--- config.mk ---
export PLATFORM = ihp-sg13g2
export DESIGN_NAME = led_addr_seq
export DESIGN_NICKNAME = d
export VERILOG_FILES = /design/src/rtl/led_addr_seq.sv
export SDC_FILE = /design/constraint.sdc
export NUM_CORES = 1
export LEC_CHECK = 0
export ABC_CLOCK_PERIOD_IN_PS = 1200
export BUFFER_PORTS_ARGS = -buffer_cell sg13g2_buf_2
export CORE_ASPECT_RATIO = 1.1
export CORE_MARGIN = 20
export CORE_UTILIZATION = 45
export CTS_CLUSTER_SIZE = 6
export DETAILED_ROUTE_END_ITERATION = 8
export PLACE_DENSITY_LB_ADDON = 0.08
export SYNTH_ARGS = -nofsm -noshare
export SYNTH_HDL_FRONTEND = slang
export SYNTH_SLANG_ARGS = --single-unit
--- constraint.sdc ---
create_clock -name clk -period 1.2 [get_ports clk]
set_input_delay 0 -clock clk [delete_from_list [all_inputs] [get_ports clk]]
set_output_delay 0 -clock clk [all_outputs]
set_load 0.05 [all_outputs]
--- src/rtl/led_addr_seq.sv ---
// led_addr_seq: steps a 12-bit pattern-ROM address at a prescaled rate and
// latches the 4-bit ROM word into a registered LED output. The ROM has one
// cycle of read latency, so every address change is followed by a two-stage
// pending pipeline before the LED register is loaded and step pulses.
module led_addr_seq #(
  parameter int          PRESCALE   = 50000000,
  parameter logic [11:0] START_ADDR = 12'h000
) (
  input  logic        clk,
  input  logic        rst,
  input  logic        run,
  input  logic        dir,
  input  logic        clr,
  input  logic [3:0]  rom_data,
  output logic [11:0] addr,
  output logic        rom_en,
  output logic [3:0]  led,
  output logic        step
);

  localparam int          CNT_W   = 26;
  localparam logic [CNT_W-1:0] CNT_MAX = CNT_W'(PRESCALE - 1);

  typedef enum logic [1:0] {
    IDLE  = 2'd0,
    PRIME = 2'd1,
    RUN   = 2'd2,
    HOLD  = 2'd3
  } state_t;

  state_t             state_q, state_d;
  logic [CNT_W-1:0]   cnt_q, cnt_d;
  logic [11:0]        addr_q, addr_d;
  logic               pend_a_q, pend_a_d;  // address changed, ROM samples it this cycle
  logic               pend_b_q, pend_b_d;  // rom_data is valid this cycle
  logic [3:0]         led_q, led_d;
  logic               step_q, step_d;
  logic               tick;

  // Next-state, prescaler, address stepping and load pipeline; clr overrides all.
  always_comb begin
    state_d  = state_q;
    cnt_d    = cnt_q;
    addr_d   = addr_q;
    led_d    = led_q;
    step_d   = 1'b0;
    tick     = (state_q == RUN) && (cnt_q == CNT_MAX);
    pend_a_d = tick;
    // PRIME presents START_ADDR to the ROM, so its word is ready one cycle later.
    pend_b_d = pend_a_q || (state_q == PRIME);

    case (state_q)
      IDLE: begin
        if (run) state_d = PRIME;
      end
      PRIME: begin
        state_d = RUN;
      end
      RUN: begin
        if (!run) state_d = HOLD;
        cnt_d = tick ? '0 : cnt_q + CNT_W'(1);
      end
      HOLD: begin
        // Counter is frozen here so stepping resumes mid-interval.
        if (run) state_d = RUN;
      end
      default: state_d = IDLE;
    endcase

    if (tick) begin
      addr_d = dir ? (addr_q - 12'd1) : (addr_q + 12'd1);
    end

    // An in-flight load completes regardless of run.
    if (pend_b_q) begin
      led_d  = rom_data;
      step_d = 1'b1;
    end

    if (clr) begin
      state_d  = IDLE;
      addr_d   = START_ADDR;
      cnt_d    = '0;
      pend_a_d = 1'b0;
      pend_b_d = 1'b0;
      led_d    = 4'h0;
      step_d   = 1'b0;
    end
  end

  // State and datapath registers with synchronous reset taking precedence.
  always_ff @(posedge clk) begin
    if (rst) begin
      state_q  <= IDLE;
      cnt_q    <= '0;
      addr_q   <= START_ADDR;
      pend_a_q <= 1'b0;
      pend_b_q <= 1'b0;
      led_q    <= 4'h0;
      step_q   <= 1'b0;
    end else begin
      state_q  <= state_d;
      cnt_q    <= cnt_d;
      addr_q   <= addr_d;
      pend_a_q <= pend_a_d;
      pend_b_q <= pend_b_d;
      led_q    <= led_d;
      step_q   <= step_d;
    end
  end

  assign addr   = addr_q;
  assign rom_en = (state_q != IDLE);
  assign led    = led_q;
  assign step   = step_q;

endmodule

---- After elaboration in Yosys (flattened, before gate mapping) ----
Cells that the tools add are included.
operators by class
  mux-type cells .......................... 7
  div/mod/pow operators ................... 0
  bitwise operators ....................... 0
  add/subtract/negate cells ............... 3
  magnitude comparators ................... 0
  reduce and logical (&&, ||, !) cells .... 6
  $mul .................................... 0
  shift operators ......................... 0
  eq/ne operators ......................... 7
operators by type and width
  kind                     number
  $add A26 B1 Y26 const B  1
  $eq A26 B26 Y1 const B   1
  $mux W26                 1
  $add A12 B1 Y12 const B  1
  $mux W12                 1
  $sub A12 B1 Y12 const B  1
  $pmux W2 S4              1
  $mux W2                  3
  $ne A2 B2 Y1 const B     3
  $eq A2 B2 Y1 const B     2
  $reduce_and A3 Y1        1
  $eq A2 B1 Y1 const B     1
  $logic_not A2 Y1         1
  $reduce_bool A2 Y1       1
  $reduce_or A2 Y1         1
  $logic_and A1 B1 Y1      1
  $logic_or A1 B1 Y1       1
  $mux W1                  1
word-level totals
  bits in writable memories ............... 0
  bits in latches ......................... 0
  register bits ........................... 47
  memory bits (read-only) ................. 0
  memories ................................ 0
  word-level logic and storage cells ...... 30

---- Logic depth before layout (Yosys ltp) ----
Gate-level depths: netlist (run 1).
  depth after elaboration ................. 3
  gate-level depth with buffers ........... 8
  depth with buffers taken out ............ 5

---- Worst setup path before layout (run 1) ----
OpenSTA, ideal clock, no wires.
  path kind ............................... reg-to-reg
  start ................................... register addr_q[0], in the netlist addr[0]
  end ..................................... register addr_q[10], in the netlist addr[10]
  slack ................................... -0.091 ns
  data arrival time ....................... 1.165 ns
  buffers on the path ..................... 0
  clock period less this slack ............ 1.291 ns
  cell stages (with the launch flop) ...... 6
  cell sequence ........................... dfrbpq_1 or4_1 nor3_1 a22oi_1 or3_1 a21oi_1
on the way
  longest elaborated chain between the ends .. 2
ends and longest elaborated chain
  what                                                line  source
  from (decl)                                         33    logic [11:0] addr_q, addr_d;
  from (signal assigned)                              104   addr_q <= addr_d;
  $add A12 B1 Y12 or $sub A12 B1 Y12 (tied branches)  71    addr_d = dir ? (addr_q - 12'd1) : (addr_q + 12'd1);
  $mux W12 (*)                                        71
Every way passes the cells marked *; elsewhere a longest branch is shown, timed or not.
A chain may end at the register's enable or synchronous reset.

---- Worst setup path in the final report (run 1) ----
  start ................................... register cnt_q[2]
  end ..................................... register cnt_q[17]
on the way
  longest elaborated chain between the ends .. 3
ends and longest elaborated chain
  what                                                                     line  source
  from (decl)                                                              32    logic [CNT_W-1:0] cnt_q, cnt_d;
  from (signal assigned)                                                   103   cnt_q <= cnt_d;
  parallel branches: the longest is 2 deep, another holds $add A26 B1 Y26  n/a
  $mux W26 (*)                                                             61    cnt_d = tick ? '0 : cnt_q + CNT_W'(1);
Mark *: on every way between the ends.

==> results of run 1 <==
==> worst max path at each step <==
stage	start	slack [ns]	cells past startpoint	to
floorplan	cnt_q[0]	-0.002	8	addr[10]
finish	cnt_q[2]	-0.06	9	cnt_q[17]
global route	cnt_q[2]	-0.15	9	cnt_q[17]
detailed placement	cnt_q[23]	-0.13	7	addr[6]
CTS	cnt_q[2]	-0.06	8	addr[3]
global placement	cnt_q[22]	-0.08	7	addr[6]
==> stage by stage <==
stage | setup slack (ns) | area, sq um | std cells | util, % | power, mW
global route | -0.147 | 6140 | 434 | 62.0 | 3.01
finish | -0.0628 | 6140 | 434 | 62.0 | 2.91
CTS | -0.0573 | 5970 | 426 | 60.3 | 2.93
global placement | -0.0776 | 5610 | 401 | 56.7 | 2.24
floorplan | -0.00218 | 5030 | 332 | - | 2.21
detailed placement | -0.126 | 5610 | 401 | 56.7 | 2.24
==> flip-flops by register name (all words and copies together), names as in the netlist <==
| register | flops |
|---|---|
| step | 1 |
| pend_b_q | 1 |
| state_q | 2 |
| led | 4 |
| cnt_q | 26 |
| addr | 12 |
| pend_a_q | 1 |
==> where the power goes <==
part | internal (mW) | total (mW) | switching, mW
clock network | 0.334 | 0.688 | 0.354
registers | 2.12 | 2.12 | 0.00102
logic | 0.0399 | 0.107 | 0.0674
==> layout make-up <==
cell class | count | area share [%]
Multi-Input combinational cell | 220 | 38.1
Sequential cell | 47 | 37.8
Inverter | 8 | 0.710
Clock inverter | 1 | 0.0887
Timing Repair Buffer | 96 | 15.0
Tie cell | 47 | 5.56
Clock buffer | 15 | 2.84
==> cell usage after synthesis, drive strengths merged <==
cell	number
dfrbpq	47
a22oi	2
nand4	14
inv	8
or4	4
xor2	16
buf	10
tiehi	1
mux2	1
and3	2
nand2	18
nand2b	8
and2	10
nor2b	3
a21oi	25
nand3b	3
nor2	38
nor3	11
or3	13
xnor2	8
nand3	13
a221oi	2
nor4	11
and4	2
o21ai	12
or2	4
==> critical path: stages (launching register included) <==
cell      delay (ns)
dfrbpq_2        0.19
nand4_1         0.11
buf_2           0.12
buf_8           0.08
buf_1           0.07
nor4_2          0.13
buf_2           0.13
nand4_1         0.12
xnor2_1         0.13
nor2_1          0.07
==> what timing repair did <==
item | 4_1_cts | 5_1_grt
hold buffers | 5 | 0
gates cloned | 0 | 0
setup endpoints to repair | 27 | 31
hold endpoints to repair | 5 | 0
setup buffers | 4 | 8
pin swaps | 16 | 20
gates resized for setup | 8 | 22
==> per-layer routing <==
layer   global-route usage, %  part of all wire [%]  up-vias
Metal3                   8.66                    38       31
Metal4                      0                   2.1        0
Metal1                      -                     -     1286
Metal5                      0                     0        -
Metal2                   16.3                    59      974
==> cell families after synthesis <==
| group | Yosys count | share of synthesized area [%] |
|---|---|---|
| and+or+nand+nor | 154 | 31.3 |
| DFF | 47 | 49.3 |
| AOI/OAI and AO/OA | 41 | 8.27 |
| xor gates and xnor gates | 24 | 7.46 |
| buffers and inverters | 18 | 3.15 |
| muxes | 1 | 0.389 |
| other | 1 | 0.155 |
==> results.yml, run 1 <==
worst_setup_path:
  critPathMaxFanout: 4
  timing.rr.start: "cnt_q[2]"
  r2r_cells: 9
  crit_path_start_kind: "flip-flop"
  regToRegEndpoint: "cnt_q[17]"
  endpoint_kind: "flip-flop"
  crit_type: "flip-flop to flip-flop"
  ff2ff_setup_slack_ns: -0.06
  cp_data_required_time_ns: 1.31
  worstPathArrival_ns: 1.38
timing:
  tightestPinTransition_ns: 0.301
  clock.fmax_mhz: 792
  holdWs_ns: 0.0553
  timing.final.ws_setup_ns: -0.0628
  finalSetupTns_ns: -0.437
  slew_headroom_pct: 88.0
  drv_fanout: 0
  setup_viol: 15
  period_share_pct: 105
  finalMaxSlewViolations: 0
  hold_viol: 0
  fin_worst_skew_ns: 0.00679
  rsz0062_at_grt: "true"
  fin_crit_ns: 1.26
floorplanning:
  io-pin-count: 27
  start_util_pct: 47.2
  die_y_um: 147
  n_tap_cell: 0
  coreArea_sq_mm: 0.00990
  die_area_sq_mm: 0.0201
  die_width_um: 137
  rows: 27
layout:
  final_common_cell: "buf_1"
  layout-drive-gt1-share_pct: 19.6
  synthToLayoutAreaGrowth_pct: 31.4
  seq_area_sq_mm: 0.00232
  diodes: 0
  mostFrequentLayoutCells: "51 x buf_1, 47 x tiehi, 39 x dfrbpq_1, 37 x buf_2, 35 x nor2_1"
  fillers: 541
  layout.nets: 438
  multi_input_area_sq_mm: 0.00234
synthesis:
  seq_area_frac_synth_pct: 49.3
  yosys_warnings: 1
  netlist_instances: 286
  synth_cell_type_count: 29
  yosys-top-cells-area: "dfrbpq_1 49%, nor2_1 5.9%, xor2_1 5.0%"
  synth_top_area_share_pct: 49.3
  yosys.area.top_type: "dfrbpq_1"
  synth_area_per_cell_sq_um: 16.3
  synth_area_sq_mm: 0.00467
  synth-seq-cells: 47
routing:
  wl_metal4_um: 180
  dr.pass1.iters: 4
  avgRoutedWirePerCell_um: 20.0
  viasPerCell: 5.28
  dr_total_vias: 2291
  drc: 0
  dr_wl_metal3_um: 3350
  drt-total-wl_um: 8700
  drt-metal2-wl_um: 5170
  drt_iter0_drc: 103
  drtAntennaViolNets: 0
placement:
  gp_congestion: 0.493
  io_buffers: 26
  dp_hpwl_um: 6490
grt:
  grt_max_degree: 9
  antenna_found_initial: 0
  grt_pass1_vias: 2327
  grt_remaining_overflow: 0
  track_usage_pct: 5.99
  grt_pass1_wl_um: 13800
hold_path:
  hp-start: "clr"
  hold_end: "cnt_q[11]"
  hp-class: "input pin to flip-flop"
  min_path_cells: 3
run_status:
  violations: "setup timing"
  run_status: "finished with violations"
flow_run:
  drv_cap: 0
clock_tree:
  ctsLongestPathBuffers: 2
  cts_buffers: 9
  cts-root-buf: "buf_4"
  cts-htree-levels: 3
  cts.sinks: 47
  clkSlewWorstSetupHoldPaths_ns: 0.05
  insertion_delay_ns: 0.23
  cts_tree: "done"
power_and_ir_drop:
  irDropWorstVdd_mv: 5.68
  p_leak_nw: 260
  p_per_area_mw_per_mm2: 475
(Power assumes the default switching activity.)
==> inputs of run 2 (changes only) <==
Settings changed: SETUP_SLACK_MARGIN set to 0.4.
==> run 2 against run 1 <==
  * The run still ends with setup timing unresolved
  * Largest cell class unchanged
  * Register-to-register slack improved by 0.02 ns
  * Highest routed layer unchanged
  * Sequential power hardly changed
  * Clock power increased by 2%
  * Hold slack gained 0.0093 ns
  * Flip-flop and latch count stayed put
  * Wire length grew 2.8%
  * Clock-buffer cell count stayed put
  * Clock skew shrank 0.0044 ns
  * Critical path depth down 2
  * Die area unchanged
  * First-iteration DRC count rose by 14%
  * Total power grew 1.0%
==> results.yml, run 2 (synthesis results as in run 1) <==
timing:
  hold_viol: 0
  fin_crit_ns: 1.24
  setup_viol: 18
  rsz0062_at_grt: "true"
  timing.final.ws_setup_ns: -0.0390
  finalSetupTns_ns: -0.305
  tightestPinTransition_ns: 0.334
  slew_headroom_pct: 86.7
  period_share_pct: 103
  drv_fanout: 0
  finalMaxSlewViolations: 0
  clock.fmax_mhz: 807
  fin_worst_skew_ns: 0.00241
layout:
  fin_util_pct: 63.3
  final_common_cell: "buf_1"
  fin_cells: 440
  diodes: 0
  fillers: 531
  synthToLayoutAreaGrowth_pct: 34.2
  largest_reg_flops: 26
  top_register: "cnt_q"
  layout.nets: 444
  mostFrequentLayoutCells: "56 x buf_1, 47 x tiehi, 36 x dfrbpq_1, 36 x buf_2, 26 x nor2_1"
  layout-drive-gt1-share_pct: 22.3
power_and_ir_drop:
  power_frac_seq_pct: 72.0
  p_per_area_mw_per_mm2: 469
  swShare_pct: 15.0
  comb_power_share_pct: 4.1
  switchingPower_mw: 0.442
  irDropWorstVdd_mv: 5.21
  p_leak_nw: 255
  internal_power_mw: 2.50
  power.total_mw: 2.94
  pwr-share-clk_pct: 23.9
grt:
  track_usage_pct: 6.22
  grt_remaining_overflow: 0
  grt_max_degree: 9
  grt_pass1_wl_um: 14400
  grt_pass1_vias: 2382
  antenna_found_initial: 0
routing:
  drtAntennaViolNets: 0
  dr_total_vias: 2351
  drt-total-wl_um: 8950
  avgRoutedWirePerCell_um: 20.3
  dr.pass1.iters: 4
  drt_iter0_drc: 117
  viasPerCell: 5.34
  drc: 0
floorplanning:
  start_util_pct: 47.2
  die_y_um: 147
  io-pin-count: 27
  rows: 27
  die_area_sq_mm: 0.0201
  coreArea_sq_mm: 0.00990
  n_tap_cell: 0
  die_width_um: 137
worst_setup_path:
  critPathMaxFanout: 8
  crit_type: "flip-flop to flip-flop"
  ff2ff_setup_slack_ns: -0.04
  cp_data_required_time_ns: 1.31
  timing.rr.start: "cnt_q[14]"
  worstPathArrival_ns: 1.35
  endpoint_kind: "flip-flop"
  r2r_cells: 7
  regToRegEndpoint: "addr[7]"
  crit_path_start_kind: "flip-flop"
hold_path:
  min_path_cells: 3
  hold_end: "cnt_q[11]"
  hp-class: "input pin to flip-flop"
  hp-start: "clr"
clock_tree:
  clkSlewWorstSetupHoldPaths_ns: 0.05
  cts-htree-levels: 3
  cts-root-buf: "buf_4"
  ctsLongestPathBuffers: 2
  cts_buffers: 9
  cts.sinks: 47
  insertion_delay_ns: 0.23
  cts_tree: "done"
placement:
  io_buffers: 26
  dp.cells: 402
  dp_hpwl_um: 6510
  gp_congestion: 0.502
flow_run:
  drv_cap: 0
run_status:
  violations: "setup timing"
  run_status: "finished with violations"
==> run 2: cell type report <==
type | instances | area, sq um | area share, %
flip-flops and latches | 47 | 2320 | 37.1
multi-input cells | 220 | 2350 | 37.5
inverters | 8 | 56.2 | 0.898
clock inverters | 1 | 5.44 | 0.0869
tie cells | 47 | 341 | 5.44
repair buffers | 102 | 1020 | 16.2
clock buffers | 15 | 174 | 2.78
==> run 2: power by group through the flow <==
stage	Clock [mW]	Sequential, mW	Combinational, mW
floorplan	0	2.15	0.0571
global placement	0	2.15	0.0889
detailed placement	0	2.15	0.0900
CTS	0.728	2.12	0.111
global route	0.789	2.11	0.133
finish	0.703	2.12	0.121
==> run 2: worst max-delay path by stage <==
| stage | cells past startpoint | slack [ns] | end | start |
|---|---|---|---|---|
| after global routing | 7 | -0.14 | cnt_q[15] | cnt_q[4] |
| final | 7 | -0.04 | addr[7] | cnt_q[14] |
| after detailed placement | 7 | -0.07 | cnt_q[14] | cnt_q[3] |
| after floorplan | 8 | -0.002 | addr[10] | cnt_q[0] |
| after CTS | 7 | -0.03 | addr[7] | cnt_q[6] |
| after global placement | 7 | -0.07 | cnt_q[12] | cnt_q[3] |
==> run 2: per-stage QoR <==
| stage | setup slack, ns | hold slack [ns] | instance area, sq um |
|---|---|---|---|
| final | -0.0390 | 0.0646 | 6270 |
| after global routing | -0.142 | 0.0576 | 6270 |
| after CTS | -0.0346 | 0.0541 | 6120 |
| after detailed placement | -0.0710 | 0.173 | 5600 |
| after global placement | -0.0712 | 0.170 | 5600 |
| after floorplan | -0.00152 | 0.106 | 5050 |
==> run 2: metal layers <==
layer	up-vias	track usage [%]	routed length, um
Metal1	1304	-	-
Metal2	1027	17.2	5280
Metal3	20	8.85	3540
Metal4	0	0	124
Metal5	-	0	0
==> run 2: worst max-delay path, stage by stage, from the launching register on <==
cell,delay [ns]
dfrbpq_1,0.19
nand4_1,0.12
buf_2,0.11
nor4_2,0.17
nand4_1,0.18
buf_4,0.15
or3_1,0.15
a21oi_2,0.06
==> run 2: repair_timing <==
| item | 4_1_cts | 5_1_grt |
|---|---|---|
| resized for setup | 38 | 17 |
| hold buffers | 5 | 0 |
| setup buffers | 12 | 5 |
| hold endpoints to repair | 5 | 0 |
| pin swaps | 28 | 12 |
| setup endpoints to repair | 40 | 42 |
==> inputs of run 3 (changes only) <==
Settings changed: GPL_TIMING_DRIVEN set to 0.
==> run 3 against run 2 <==
  * The flow still finishes with violations (setup timing)
  * Non-clock buffer count decreased by 15
  * Setup slack worse by 0.097 ns
  * Hold slack got worse by 0.027 ns
  * Register-to-register slack got worse by 0.097 ns
  * Sequential share of layout area is 0.72 points higher
  * Clock power fell by 1%
==> results.yml, run 3 (synthesis results as in run 1) <==
run_status:
  run_status: "finished with violations"
  violations: "setup timing"
routing:
  drtAntennaViolNets: 0
  drt_iter0_drc: 151
  dr.pass1.iters: 4
  dr_total_vias: 2376
  drc: 0
  viasPerCell: 5.59
  avgRoutedWirePerCell_um: 20.4
  drt-total-wl_um: 8680
worst_setup_path:
  r2r_cells: 9
  critPathMaxFanout: 8
  worstPathArrival_ns: 1.45
  crit_path_start_kind: "flip-flop"
  crit_type: "flip-flop to flip-flop"
  regToRegEndpoint: "addr[4]"
  cp_data_required_time_ns: 1.31
  endpoint_kind: "flip-flop"
  ff2ff_setup_slack_ns: -0.14
  timing.rr.start: "cnt_q[4]"
layout:
  fillers: 514
  layout.nets: 429
  diodes: 0
  layout-drive-gt1-share_pct: 24.7
  fin_util_pct: 62.6
  synthToLayoutAreaGrowth_pct: 32.6
  largest_reg_flops: 26
  top_register: "cnt_q"
  mostFrequentLayoutCells: "47 x tiehi, 42 x buf_1, 35 x buf_2, 30 x nor2_1, 27 x dfrbpq_1"
  final_area_sq_mm: 0.00619
  fin_cells: 425
  final_common_cell: "tiehi"
timing:
  rsz0062_at_grt: "true"
  fin_worst_skew_ns: 0.00812
  holdWs_ns: 0.0374
  drv_fanout: 0
  finalMaxSlewViolations: 0
  finalSetupTns_ns: -1.94
  setup_viol: 28
  fin_crit_ns: 1.34
  timing.final.ws_setup_ns: -0.136
  hold_viol: 0
  clock.fmax_mhz: 748
  slew_headroom_pct: 83.2
  period_share_pct: 111
  tightestPinTransition_ns: 0.422
placement:
  dp_slack_ns: -0.393
  dp.cells: 367
  placed_area_sq_mm: 0.00535
  gp_congestion: 0.504
  dp_hpwl_um: 5940
  io_buffers: 26
grt:
  grt_pass1_wl_um: 13900
  antenna_found_initial: 0
  track_usage_pct: 6.06
  grt_pass1_vias: 2341
  grt_max_degree: 9
  grt_remaining_overflow: 0
hold_path:
  hp-start: "clr"
  hp-class: "input pin to flip-flop"
  min_path_cells: 4
  hold_end: "addr[6]"
clock_tree:
  insertion_delay_ns: 0.23
  cts_buffers: 9
  clkSlewWorstSetupHoldPaths_ns: 0.05
  cts-htree-levels: 3
  cts-root-buf: "buf_4"
  cts_tree: "done"
  ctsLongestPathBuffers: 2
  cts.sinks: 47
floorplanning:
  n_tap_cell: 0
  coreArea_sq_mm: 0.00990
  die_y_um: 147
  die_area_sq_mm: 0.0201
  io-pin-count: 27
  rows: 27
  die_width_um: 137
  start_util_pct: 47.2
power_and_ir_drop:
  p_per_area_mw_per_mm2: 472
  comb_power_share_pct: 3.6
  swShare_pct: 14.7
  irDropWorstVdd_mv: 3.19
  switchingPower_mw: 0.429
  pwr-share-clk_pct: 23.8
  power_frac_seq_pct: 72.6
  internal_power_mw: 2.49
  power.total_mw: 2.92
  p_leak_nw: 262
flow_run:
  drv_cap: 0
==> run 3: cell types whose count changed in the layout (fill, tap and decap cells not counted), sizes merged <==
cell,before,now
buf,112,97
==> run 3: area by class of cell <==
type                       instances  area, sq um  share of cell area (%)
inverter                           8         45.4                   0.733
tie                               47          341                    5.51
sequential                        47         2340                    37.8
multi-input combinational        220         2360                    38.1
timing repair buffer              77          811                    13.1
clock inverter                     1         5.44                  0.0879
clock buffer                      15          174                    2.81
buffer                            10          116                    1.88
==> run 3: worst max-delay path, stage by stage, from the launching register on <==
cell	delay [ns]
dfrbpq_2	0.20
nand4_1	0.12
buf_4	0.11
buf_1	0.07
or4_1	0.19
or3_1	0.16
buf_8	0.09
buf_16	0.07
or3_1	0.15
a21oi_2	0.07
==> run 3: worst max-delay path by stage <==
stage                     slack [ns]         to  cells after the start       start
after floorplan               -0.002   addr[10]                      8    cnt_q[0]
after global placement         -0.20  cnt_q[18]                      5  state_q[0]
after detailed placement       -0.39    addr[1]                      9    cnt_q[1]
after CTS                      -0.11    addr[1]                      9    cnt_q[1]
after global routing           -0.20    addr[4]                      9   cnt_q[20]
final                          -0.14    addr[4]                      9    cnt_q[4]
==> run 3: repair_timing <==
action / CTS / global route
gates resized for setup: 42 / 13
pin swaps: 33 / 22
endpoints found under the setup margin: 38 / 40
hold endpoints to repair: 5 / 0
hold buffers: 5 / 0
setup buffers: 27 / 10
==> run 3: power by group through the flow <==
| stage | Sequential [mW] | Clock, mW | Combinational, mW |
|---|---|---|---|
| 3_3_place_gp | 2.15 | 0 | 0.0839 |
| 3_5_place_dp | 2.15 | 0 | 0.0894 |
| 4_1_cts | 2.12 | 0.721 | 0.102 |
| 6_report | 2.12 | 0.695 | 0.105 |
| 2_1_floorplan | 2.15 | 0 | 0.0571 |
| 5_1_grt | 2.12 | 0.784 | 0.119 |
==> run 3: layer usage <==
metal	track usage, %	vias to the layer above	share of wire [%]	routed length [um]
Metal3	8.85	37	41	3570
Metal1	-	1271	-	-
Metal2	16.4	1068	57	4930
Metal4	0	0	2.1	184
Metal5	0	-	0	0
